## src/rtl/mixed_wordline_responder_pkg.sv

```systemverilog
// Shared sizing constants and types for the wordline responder and its storage.
package mixed_wordline_responder_pkg;

  localparam int BSIZE      = 10;
  localparam int BSIZE_LOG2 = 4;
  localparam int WORD_WIDTH = 32;

  typedef logic [WORD_WIDTH-1:0] word_t;
  typedef logic [BSIZE_LOG2-1:0] addr_t;

  typedef enum logic [1:0] {
    INIT,
    IDLE,
    READ,
    RESP
  } rsp_state_t;

endpackage

```

## src/rtl/mixed_wordline_store.sv

```systemverilog
// DEPTH x WIDTH wordline array with one write port and a registered synchronous read.
module mixed_wordline_store #(
  parameter int DEPTH = 10,
  parameter int WIDTH = 32,
  parameter int AW    = 4
) (
  input  logic             clk,
  input  logic             we,
  input  logic             re,
  input  logic [AW-1:0]    addr,
  input  logic [WIDTH-1:0] wdata,
  output logic [WIDTH-1:0] rdata
);

  logic [WIDTH-1:0] mem [DEPTH];
  logic [WIDTH-1:0] rdata_q;

  // No reset here so the array maps onto block RAM; the responder clears it after reset.
  always_ff @(posedge clk) begin
    if (we) begin
      mem[addr] <= wdata;
    end
    if (re) begin
      rdata_q <= mem[addr];
    end
  end

  assign rdata = rdata_q;

endmodule

```

## src/rtl/mixed_wordline_responder.sv

```systemverilog
// Wordline request/response responder: clears storage after reset, then serves one request at a time.
// Optional stored parity with error injection when MIXED_WORDLINE_PARITY_EN is defined.
module mixed_wordline_responder
  import mixed_wordline_responder_pkg::*;
#(
  parameter int DATA_WIDTH = WORD_WIDTH,
  parameter int DEPTH      = BSIZE,
  parameter int ADDR_WIDTH = BSIZE_LOG2
) (
  input  logic                  clk,
  input  logic                  rst_n,
`ifdef MIXED_WORDLINE_PARITY_EN
  input  logic                  par_inject,
`endif
  input  logic                  req_valid,
  output logic                  req_ready,
  input  logic                  req_write,
  input  logic [ADDR_WIDTH-1:0] req_addr,
  input  logic [DATA_WIDTH-1:0] req_wdata,
  output logic                  rsp_valid,
  input  logic                  rsp_ready,
  output logic [DATA_WIDTH-1:0] rsp_data,
  output logic                  rsp_err,
  output logic                  init_done
);

`ifdef MIXED_WORDLINE_PARITY_EN
  localparam int SW = DATA_WIDTH + 1;
`else
  localparam int SW = DATA_WIDTH;
`endif

  rsp_state_t            state_q, state_d;
  logic [ADDR_WIDTH-1:0] cnt_q, cnt_d;
  logic                  req_ready_q, req_ready_d;
  logic                  rsp_valid_q, rsp_valid_d;
  logic [DATA_WIDTH-1:0] rsp_data_q, rsp_data_d;
  logic                  rsp_err_q, rsp_err_d;
  logic                  init_done_q, init_done_d;

  logic                  st_we, st_re;
  logic [ADDR_WIDTH-1:0] st_addr;
  logic [SW-1:0]         st_wdata, st_rdata;
  logic                  in_range;
  logic                  rd_bad;

  assign in_range = {1'b0, req_addr} < (ADDR_WIDTH + 1)'(DEPTH);

`ifdef MIXED_WORDLINE_PARITY_EN
  // Even parity: the stored bit equals the XOR of the data, optionally flipped to inject a fault.
  assign rd_bad = (^st_rdata[DATA_WIDTH-1:0]) != st_rdata[DATA_WIDTH];
`else
  assign rd_bad = 1'b0;
`endif

  always_comb begin
    state_d     = state_q;
    cnt_d       = cnt_q;
    req_ready_d = req_ready_q;
    rsp_valid_d = rsp_valid_q;
    rsp_data_d  = rsp_data_q;
    rsp_err_d   = rsp_err_q;
    init_done_d = init_done_q;
    st_we       = 1'b0;
    st_re       = 1'b0;
    st_addr     = req_addr;
`ifdef MIXED_WORDLINE_PARITY_EN
    st_wdata    = {(^req_wdata) ^ par_inject, req_wdata};
`else
    st_wdata    = req_wdata;
`endif
    case (state_q)
      INIT: begin
        st_we    = 1'b1;
        st_addr  = cnt_q;
        st_wdata = '0;
        if (cnt_q == ADDR_WIDTH'(DEPTH - 1)) begin
          cnt_d       = '0;
          state_d     = IDLE;
          init_done_d = 1'b1;
          req_ready_d = 1'b1;
        end else begin
          cnt_d = cnt_q + 1'b1;
        end
      end
      IDLE: begin
        if (req_valid && req_ready_q) begin
          req_ready_d = 1'b0;
          if (!in_range) begin
            state_d     = RESP;
            rsp_valid_d = 1'b1;
            rsp_err_d   = 1'b1;
            rsp_data_d  = '0;
          end else if (req_write) begin
            st_we       = 1'b1;
            state_d     = RESP;
            rsp_valid_d = 1'b1;
            rsp_err_d   = 1'b0;
            rsp_data_d  = '0;
          end else begin
            st_re   = 1'b1;
            state_d = READ;
          end
        end
      end
      READ: begin
        state_d     = RESP;
        rsp_valid_d = 1'b1;
        rsp_data_d  = st_rdata[DATA_WIDTH-1:0];
        rsp_err_d   = rd_bad;
      end
      RESP: begin
        if (rsp_ready) begin
          state_d     = IDLE;
          rsp_valid_d = 1'b0;
          rsp_data_d  = '0;
          rsp_err_d   = 1'b0;
          req_ready_d = 1'b1;
        end
      end
      default: begin
        state_d = INIT;
      end
    endcase
  end

  always_ff @(posedge clk or negedge rst_n) begin
    if (!rst_n) begin
      state_q     <= INIT;
      cnt_q       <= '0;
      req_ready_q <= 1'b0;
      rsp_valid_q <= 1'b0;
      rsp_data_q  <= '0;
      rsp_err_q   <= 1'b0;
      init_done_q <= 1'b0;
    end else begin
      state_q     <= state_d;
      cnt_q       <= cnt_d;
      req_ready_q <= req_ready_d;
      rsp_valid_q <= rsp_valid_d;
      rsp_data_q  <= rsp_data_d;
      rsp_err_q   <= rsp_err_d;
      init_done_q <= init_done_d;
    end
  end

  mixed_wordline_store #(
    .DEPTH (DEPTH),
    .WIDTH (SW),
    .AW    (ADDR_WIDTH)
  ) u_store (
    .clk   (clk),
    .we    (st_we),
    .re    (st_re),
    .addr  (st_addr),
    .wdata (st_wdata),
    .rdata (st_rdata)
  );

  assign req_ready = req_ready_q;
  assign rsp_valid = rsp_valid_q;
  assign rsp_data  = rsp_data_q;
  assign rsp_err   = rsp_err_q;
  assign init_done = init_done_q;

endmodule

```

## config.mk

```make
export PLATFORM = ihp-sg13g2
export DESIGN_NAME = mixed_wordline_responder
export DESIGN_NICKNAME = d
export VERILOG_FILES = /design/src/rtl/mixed_wordline_responder_pkg.sv /design/src/rtl/mixed_wordline_store.sv /design/src/rtl/mixed_wordline_responder.sv
export SDC_FILE = /design/constraint.sdc
export NUM_CORES = 1
export LEC_CHECK = 0
export BUFFER_PORTS_ARGS = -buffer_cell sg13g2_buf_4
export CAP_MARGIN = 0
export CORE_ASPECT_RATIO = 1.4
export CORE_MARGIN = 20
export CORE_UTILIZATION = 45
export CTS_CLUSTER_SIZE = 8
export DETAILED_ROUTE_END_ITERATION = 6
export HOLD_SLACK_MARGIN = 0.02
export PLACE_DENSITY = 0.75
export SETUP_SLACK_MARGIN = 0.02
export SLEW_MARGIN = 5
export SYNTH_ARGS = -nofsm -noshare
export SYNTH_HDL_FRONTEND = slang
export SYNTH_SLANG_ARGS = --single-unit
```

## constraint.sdc

```tcl
create_clock -name clk -period 1.55 [get_ports clk]
set_clock_uncertainty 0.2 [all_clocks]
set_input_delay 0 -clock clk [delete_from_list [all_inputs] [get_ports clk]]
set_output_delay 0 -clock clk [all_outputs]
set_load 0.01 [all_outputs]
```

==> results of run 1 <==
-- cell usage in the layout, fill, tap and decap left out, types with 5 or more instances in the layout --
cell type      instances
nor4_2                28
buf_16               106
dlygate4sd3_1         40
dfrbpq_1             390
a22oi_1               67
nor2b_1              133
o21ai_1              230
nand2b_1             135
mux2_2                 5
a21oi_2                7
inv_1                103
a21oi_1              124
a21o_1                34
tiehi                352
buf_4                113
a221oi_1              64
buf_1                201
nand2_1              133
and2_1               194
nor4_1                 5
buf_8                124
nand3_1               11
mux2_1               324
buf_2                 71
-- worst paths after layout --
check                                       start                           to  slack, ps
setup / recovery           state_q[1]$_DFFE_PN0P_  u_store.rdata[29]$_DFFE_PP_       -180
hold / removal              init_done$_DFFE_PN0P_        init_done$_DFFE_PN0P_        100
setup reg to reg           state_q[1]$_DFFE_PN0P_  u_store.rdata[29]$_DFFE_PP_       -180
hold reg to reg             init_done$_DFFE_PN0P_        init_done$_DFFE_PN0P_        100
max in group asynchronous                   rst_n      rsp_data[8]$_DFFE_PN0P_        500
min in group asynchronous                   rst_n     rsp_data[29]$_DFFE_PN0P_        150
-- flip-flops by register name, summed over array words and instances, names as in the netlist --
name / flops
u_store.mem: 320
rsp_data: 32
u_store.rdata: 32
cnt_q: 4
state_q: 2
init_done: 1
req_ready: 1
rsp_err: 1
rsp_valid: 1
-- cells by family (layout without fill, tap and decap cells) --
family                    count (synthesis)  in the layout
AOI/OAI and AO/OA                       528            528
and+or+nand+nor                         655            655
xor gates and xnor gates                  2              2
muxes                                   329            329
DFF                                     394            394
other                                     1            352
buffers and inverters                   339            758
-- per-stage QoR --
step	setup TNS, ps	area, µm²	setup slack (ps)
after floorplan	0	42400	15.2
after global placement	-15450	45700	-195
after detailed placement	-33240	45800	-237
after CTS	-2190	50900	-33.3
after global routing	-53560	52100	-232
final	-34240	52100	-180
-- report_power, final --
part / total, mW / internal, mW / switching, mW
Sequential: 20.8 / 19.0 / 1.82
Combinational: 12.0 / 6.47 / 5.57
Clock: 9.34 / 6.18 / 3.16
-- layer usage --
layer | vias to the layer above | GRT usage, % | wire length (µm)
Metal1 | 9228 | - | -
Metal2 | 9034 | 27.7 | 50000
Metal3 | 1103 | 13.8 | 35500
Metal4 | 12 | 0.969 | 8200
Metal5 | - | 0 | 55
-- timing repair --
action | 4_1_cts | 5_1_grt
gates cloned | 0 | 0
endpoints found under the setup margin | 352 | 381
setup buffers | 33 | 33
pin swaps | 23 | 40
gates resized for setup | 139 | 104
hold endpoints to repair | 351 | 0
hold buffers | 40 | 0
-- worst reg2reg max path, stage delays in order (launching register included) --
cell and delay, ps:
dfrbpq_2 210, or2_2 170, buf_1 100, buf_8 90, mux2_2 170, buf_8 100, buf_1 80, o21ai_1 100
nor4_2 210, buf_2 130, a22oi_1 50
-- cell type report --
class                           count  area (µm²)  share of cell area (%)
Clock buffer                       66        2990                    5.75
Inverter                          103         561                    1.08
Multi-Input combinational cell   1514       17500                    33.7
Sequential cell                   394       19300                    37.1
Tie cell                          352        2550                    4.90
Timing Repair Buffer              589        9140                    17.5
==> PnR_summary.wiki, run 1 <==
{| class="wikitable"
! Metric !! Value
|-
| Result of the run || finished, violations left
|-
| Failing checks || setup timing
|-
| Worst IR Drop VDD || 10.7 mV
|-
| CP max stage cell || dfrbpq_2
|-
| Final nets || 3054
|-
| Fraction of the mapped netlist area in simple logic gates || 14.5%
|-
| Arrival time worst endpoint || 1690 ps
|-
| Via count of the routed design || 19400
|-
| Total number of cells along the worst setup path || 10
|-
| Final Wtd Congestion || 0.499
|-
| Count of buffer and inverter cells on the critical path || 5
|-
| Worst Path Class, Setup || reg -> reg
|-
| Share of the core filled with cells || 59.7%
|-
| Die Height || 392 µm
|-
| Clock tree from TritonCTS || done
|-
| Sinks on the clock net || 394
|-
| Initial antenna violation count || 0
|-
| Signed area change from the synthesized netlist to the final layout || 30.8%
|-
| Starting utilization of the core area || 45.6%
|-
| Kind of end point of the critical path || flip-flop
|-
| Final worst-path setup slack || -180 ps
|-
| Power density over cell area || 809 nW/µm²
|-
| Cells after synthesis || 2248
|-
| Routed WL per cell || 31.1 µm
|-
| Overall Power || 42.2 mW
|-
| Setup-violating endpoint count in the final report || 349
|-
| Vias in the first global route || 18300
|-
| Combinational family with the most area after synthesis || multiplexers
|-
| Commonest cells post-synth || dfrbpq_1, mux2_1, o21ai_1, and2_1, nand2_1
|-
| Violation count after the first detailed-routing iteration || 1474
|-
| Sequential area share after synthesis || 48.5%
|-
| Inserted Diodes || 0
|-
| Largest stage delay, worst path || 210 ps
|-
| Slew HR || 86.1%
|-
| Clock Tree Buf Depth || 3
|-
| Number of placement rows || 92
|-
| Static power due to leakage || 2670 nW
|-
| Cell type group with the largest total delay on the critical path || buffers and inverters
|-
| Hold WC Path Type || reg -> reg
|-
| Number of maximum-capacitance violations || 0
|-
| Number of flip-flops and latches in the synthesized netlist || 394
|-
| Total count of hold-check failures in the final report || 0
|-
| Total Routed Length || 93.7 mm
|-
| Clock root buffer master || buf_16
|-
| Number of buffers created by CTS || 59
|-
| Most used DFF post-synth || dfrbpq_1
|-
| Number of max-slew violations in the final report || 0
|-
| Post-Synthesis Cell Area || 39800 µm²
|-
| Taps Inserted || 0
|-
| Total iterations of the first detailed-routing run || 5
|-
| Fill cell count || 4152
|-
| Portion of the clock cycle consumed by the worst path in the final layout || 112%
|-
| Share of Yosys cell area claimed by the top area cell type || 48.5%
|-
| Die Width || 291 µm
|-
| Most repeated cell in the gate-level netlist after synthesis || dfrbpq_1
|-
| Leading post-synthesis cells by cell area || dfrbpq_1, mux2_1, o21ai_1
|-
| Depth of the worst hold-timing path || 1
|-
| Deepest level of the CTS H-tree || 3
|-
| Buffers on Ports || 76
|-
| Area of the core region || 87300 µm²
|-
| HPWL after detailed placement || 67.2 mm
|-
| Multiplexer fraction of the synthesized cell area || 15.0%
|-
| Count of synthesis-stage warnings from yosys || 1
|-
| Startpoint type of the worst setup path || flip-flop
|-
| CP Max Fanout || 7
|-
| Die Outline Area || 114000 µm²
|-
| Ratio of cells with drive above 1 in the final layout || 15.6%
|-
| Fraction of the mapped netlist area in compound gates || 13.5%
|-
| Area leader, netlist || dfrbpq_1
|-
| Critical path, cell by cell || or2_2 -> buf_1 -> buf_8 -> mux2_2 -> buf_8 -> buf_1 -> o21ai_1 -> nor4_2 -> buf_2 -> a22oi_1
|-
| Number of max-fanout violations in the final report || 0
|-
| Wire length of the first global-routing pass || 138 mm
|-
| Transition time of the tightest slew-check pin || 349 ps
|-
| Reg clk slew, reported paths || 30 ps
|-
| Xor/xnor cell area share of the yosys netlist || 0.0729%
|-
| Drt via density || 6.42
|-
| Skew-Pair Late Insertion Delay || 290 ps
|-
| Reg2reg path depth || 10
|-
| Number of placed I/O pins || 77
|-
| Fmax achieved || 578 MHz
|-
| Maximum number of pins on one net before global-route repair || 9
|-
| Minimum clock period || 1730 ps
|-
| Post-route DRC violation count || 0
|-
| Final ANT Viol Nets || 0
|-
| Global-route usage over all layers || 10.2%
|-
| RSZ-0062 raised after global routing || true
|-
| Placed Instances || 2849
|-
| Yosys cell types || 27
|-
| Number of non-filler instances in the completed layout || 3018
|-
| Worst hold margin || 98.1 ps
|-
| Global route overflow || 0
|-
| Req. time, crit path || 1510 ps
|-
| Per-instance average area after synthesis || 17.7 µm²
|}
Power figures use the tool's default switching activity.
==> inputs of run 2 (changes only) <==
- PLACE_DENSITY: 0.75 -> 0.76
- SYNTH_HIERARCHICAL: not set -> 1
==> PnR_summary.wiki, run 2 <==
{| class="wikitable"
! Metric !! Value
|-
| RSZ-0062 raised after global routing || true
|-
| Startpoint of the worst register-to-register path || state_q[0]$_DFFE_PN0P_
|-
| Post-Synthesis Cell Area || 32900 µm² (-17%)
|-
| Buffers on Ports || 76 (unchanged)
|-
| Fraction of the mapped netlist area in simple logic gates || 4.75% (-9.7 points)
|-
| Placed Instances || 1868 (-34%)
|-
| Wire length of the first global-routing pass || 95.7 mm (-30%)
|-
| Final nets || 2065 (-32%)
|-
| Source of the worst hold timing path || init_done$_DFFE_PN0P_
|-
| Commonest cells post-synth || mux2_1, dfrbpq_1, a21o_1, nand2_1, buf_1
|-
| Share of the core filled with cells || 62.8% (+3.2 points)
|-
| Fill cell count || 3096 (-25%)
|-
| Result of the run || finished, violations left
|-
| Clock power frac || 24.8% (+2.6 points)
|-
| Global-route usage over all layers || 8.57% (-1.7 points)
|-
| Combinational power share || 20.9% (-7.7 points)
|-
| Inserted Diodes || 0 (unchanged)
|-
| Number of max-fanout violations in the final report || 0 (unchanged)
|-
| Clock tree from TritonCTS || done
|-
| Reg2reg path depth || 11 (+1)
|-
| Most used DFF post-synth || dfrbpq_1
|-
| Total iterations of the first detailed-routing run || 5 (unchanged)
|-
| Number of max-slew violations in the final report || 0 (unchanged)
|-
| Fmax achieved || 537 MHz (-7.0%)
|-
| Setup slack, reg-to-reg || -310 ps (-130 ps)
|-
| Area leader, netlist || dfrbpq_1
|-
| Worst hold margin || 95.0 ps (-3.08 ps)
|-
| Number of maximum-capacitance violations || 0 (unchanged)
|-
| Area of the core region || 71500 µm² (-18%)
|-
| Overall Power || 37.1 mW (-12%)
|-
| Final worst-path setup slack || -310 ps (-131 ps)
|-
| Power spent charging and discharging nets || 7.26 mW (-31%)
|-
| Taps Inserted || 0 (unchanged)
|-
| Per-instance average area after synthesis || 25.2 µm² (+42%)
|-
| Xor/xnor cell area share of the yosys netlist || 0.0883% (+0.015 points)
|-
| Die Height || 360 µm (-8.2%)
|-
| Initial antenna violation count || 0 (unchanged)
|-
| Capture endpoint of the worst hold path || init_done$_DFFE_PN0P_
|-
| Total count of hold-check failures in the final report || 0 (unchanged)
|-
| Number of placement rows || 83 (-9.8%)
|-
| Clock root buffer master || buf_16
|-
| Via count of the routed design || 12100 (-38%)
|-
| Transition time of the tightest slew-check pin || 413 ps (+64.8 ps)
|-
| Arrival time worst endpoint || 1820 ps (+130 ps)
|-
| Multiplexer fraction of the synthesized cell area || 27.4% (+12 points)
|-
| Kind of end point of the critical path || flip-flop
|-
| Most repeated cell in the gate-level netlist after synthesis || mux2_1
|-
| Hold WC Path Type || reg -> reg
|-
| Static power due to leakage || 2130 nW (-20%)
|-
| Slew HR || 83.5% (-2.6 points)
|-
| Final Cell Area || 45000 µm² (-14%)
|-
| Startpoint type of the worst setup path || flip-flop
|-
| Vias in the first global route || 12700 (-31%)
|-
| Number of non-filler instances in the completed layout || 2029 (-33%)
|-
| CP Max Fanout || 5 (-2)
|-
| Routed WL per cell || 32.7 µm (+5.2%)
|-
| Sinks on the clock net || 394 (unchanged)
|-
| Fraction of the mapped netlist area in compound gates || 4.42% (-9.1 points)
|-
| Yosys cell types || 31 (+15%)
|-
| Starting utilization of the core area || 46.0% (+0.36 points)
|-
| Skew-Pair Late Insertion Delay || 290 ps (about the same)
|-
| Final Wtd Congestion || 0.484 (-3.0%)
|-
| Total Routed Length || 66.3 mm (-29%)
|-
| Ratio of cells with drive above 1 in the final layout || 18.7% (+3.1 points)
|-
| Share of Yosys cell area claimed by the top area cell type || 58.7% (+10 points)
|-
| Failing checks || setup timing
|-
| Clock Tree Buf Depth || 3 (unchanged)
|-
| HPWL after detailed placement || 45.9 mm (-32%)
|-
| Number of buffers created by CTS || 59 (unchanged)
|-
| Cells after synthesis || 1306 (-42%)
|-
| Global route overflow || 0 (unchanged)
|-
| Number of flip-flops and latches in the synthesized netlist || 394 (unchanged)
|-
| Minimum clock period || 1860 ps (+131 ps)
|-
| Die Outline Area || 96600 µm² (-15%)
|-
| Power density over cell area || 826 nW/µm² (+2.0%)
|-
| Setup-violating endpoint count in the final report || 352 (+0.86%)
|-
| Area post-placement || 38900 µm² (-15%)
|-
| Drt via density || 5.94 (-7.4%)
|-
| Worst Path Class, Setup || reg -> reg
|-
| Proportion of power drawn by flip-flops and latches || 54.3% (+5.0 points)
|-
| Worst IR Drop VDD || 32.1 mV (+200%)
|-
| Worst slack after detailed placement || -401 ps (-165 ps)
|-
| Portion of the clock cycle consumed by the worst path in the final layout || 120% (+8.4 points)
|-
| Leading post-synthesis cells by cell area || dfrbpq_1, mux2_1, mux4_1
|-
| Most frequent cells in the layout || mux2_1, dfrbpq_1, tiehi
|-
| Deepest level of the CTS H-tree || 3 (unchanged)
|-
| Internal power component || 29.9 mW (-5.5%)
|-
| RR Endpoint || u_store/mem[5][26]$_DFFE_PP_
|-
| Depth of the worst hold-timing path || 1 (unchanged)
|-
| Post-route DRC violation count || 0 (unchanged)
|-
| Count of synthesis-stage warnings from yosys || 4 (+3)
|-
| Die Width || 269 µm (-7.9%)
|-
| Fin Setup TNS || -63320 ps (-29080 ps)
|-
| Req. time, crit path || 1510 ps (about the same)
|-
| Combinational family with the most area after synthesis || multiplexers
|-
| Final ANT Viol Nets || 0 (unchanged)
|-
| Reg clk slew, reported paths || 20 ps (about the same)
|-
| Register bank with the most flops || u_store/mem
|-
| Most common library cell in the layout ignoring fill and taps || mux2_1
|-
| Violation count after the first detailed-routing iteration || 593 (-60%)
|-
| Number of placed I/O pins || 77 (unchanged)
|-
| Signed area change from the synthesized netlist to the final layout || 36.7%
|-
| Sequential area share after synthesis || 58.7% (+10 points)
|-
| Switching share of power || 19.6% (-5.5 points)
|-
| Maximum number of pins on one net before global-route repair || 9 (unchanged)
|-
| Max reg flops || 320 (unchanged)
|}
[run 2: cell count changes after synthesis, moves of 32 or more]
cell | previous run | this run
buf_2 | 96 | 39
and2_1 | 195 | 38
a22oi_1 | 67 | 24
a21oi_1 | 131 | 5
nor4_1 | 33 | 0
mux2_1 | 329 | 427
nor2b_1 | 133 | 37
a221oi_1 | 64 | 24
inv_1 | 103 | 32
mux4_1 | 0 | 32
o21ai_1 | 230 | 7
nand2_1 | 136 | 58
nand2b_1 | 135 | 4
buf_1 | 85 | 52
[run 2: worst max-delay path, stage by stage, from the launching register on]
cell and delay, ps:
dfrbpq_2 190, nor2_2 60, buf_8 90, o21ai_1 140
buf_2 140, buf_1 80, nand3b_1 180, buf_1 130
nor2_2 110, buf_8 130, buf_1 110, mux2_1 180
[run 2: final cells by class]
type | count | area, µm² | area share, %
flip-flops and latches | 394 | 19300 | 42.9
multi-input cells | 758 | 12100 | 26.9
repair buffers | 427 | 7810 | 17.4
clock buffers | 66 | 2990 | 6.66
tie cells | 352 | 2550 | 5.68
inverters | 32 | 174 | 0.387
[run 2: logic make-up (layout without fill, tap and decap cells)]
logic type                after synthesis  in the layout
AOI/OAI and AO/OA                     118            118
buffers and inverters                 153            525
and+or+nand+nor                       177            177
xor gates and xnor gates                2              2
DFF                                   394            394
other                                   1            352
muxes                                 461            461
[run 2: power groups by stage]
stage	combinational [mW]	sequential, mW	clock (mW)
6_report	7.77	20.1	9.21
5_1_grt	8.31	20.4	9.63
4_1_cts	7.29	20.1	9.25
3_5_place_dp	6.68	20.2	0
3_3_place_gp	6.52	20.1	0
2_1_floorplan	4.74	19.8	0
[run 2: worst max-delay path by stage]
stage	start	end	slack (ps)	cells after the start
3_3_place_gp	state_q[0]$_DFFE_PN0P_	u_store/rdata[25]$_DFFE_PP_	-230	9
4_1_cts	state_q[1]$_DFFE_PN0P_	u_store/mem[9][12]$_DFFE_PP_	-170	11
3_5_place_dp	state_q[1]$_DFFE_PN0P_	u_store/rdata[30]$_DFFE_PP_	-400	11
6_report	state_q[0]$_DFFE_PN0P_	u_store/mem[5][26]$_DFFE_PP_	-310	11
2_1_floorplan	state_q[1]$_DFFE_PN0P_	u_store/mem[1][10]$_DFFE_PP_	-250	9
5_1_grt	state_q[1]$_DFFE_PN0P_	u_store/mem[5][26]$_DFFE_PP_	-390	11
[run 2: repair_timing]
item	in CTS	in global routing
endpoints found under the setup margin	375	379
hold buffers	39	0
setup buffers	36	25
pin swaps	27	46
endpoints found under the hold margin	337	0
cloned	0	0
gates resized for setup	119	73
[run 2: metal layers]
metal   up-vias  global-route usage, %  wire length (µm)
Metal4        2                 0.0449              2290
Metal5        -                      0                11
Metal1     6124                      -                 -
Metal3      306                   12.4             25600
Metal2     5629                   23.1             38400
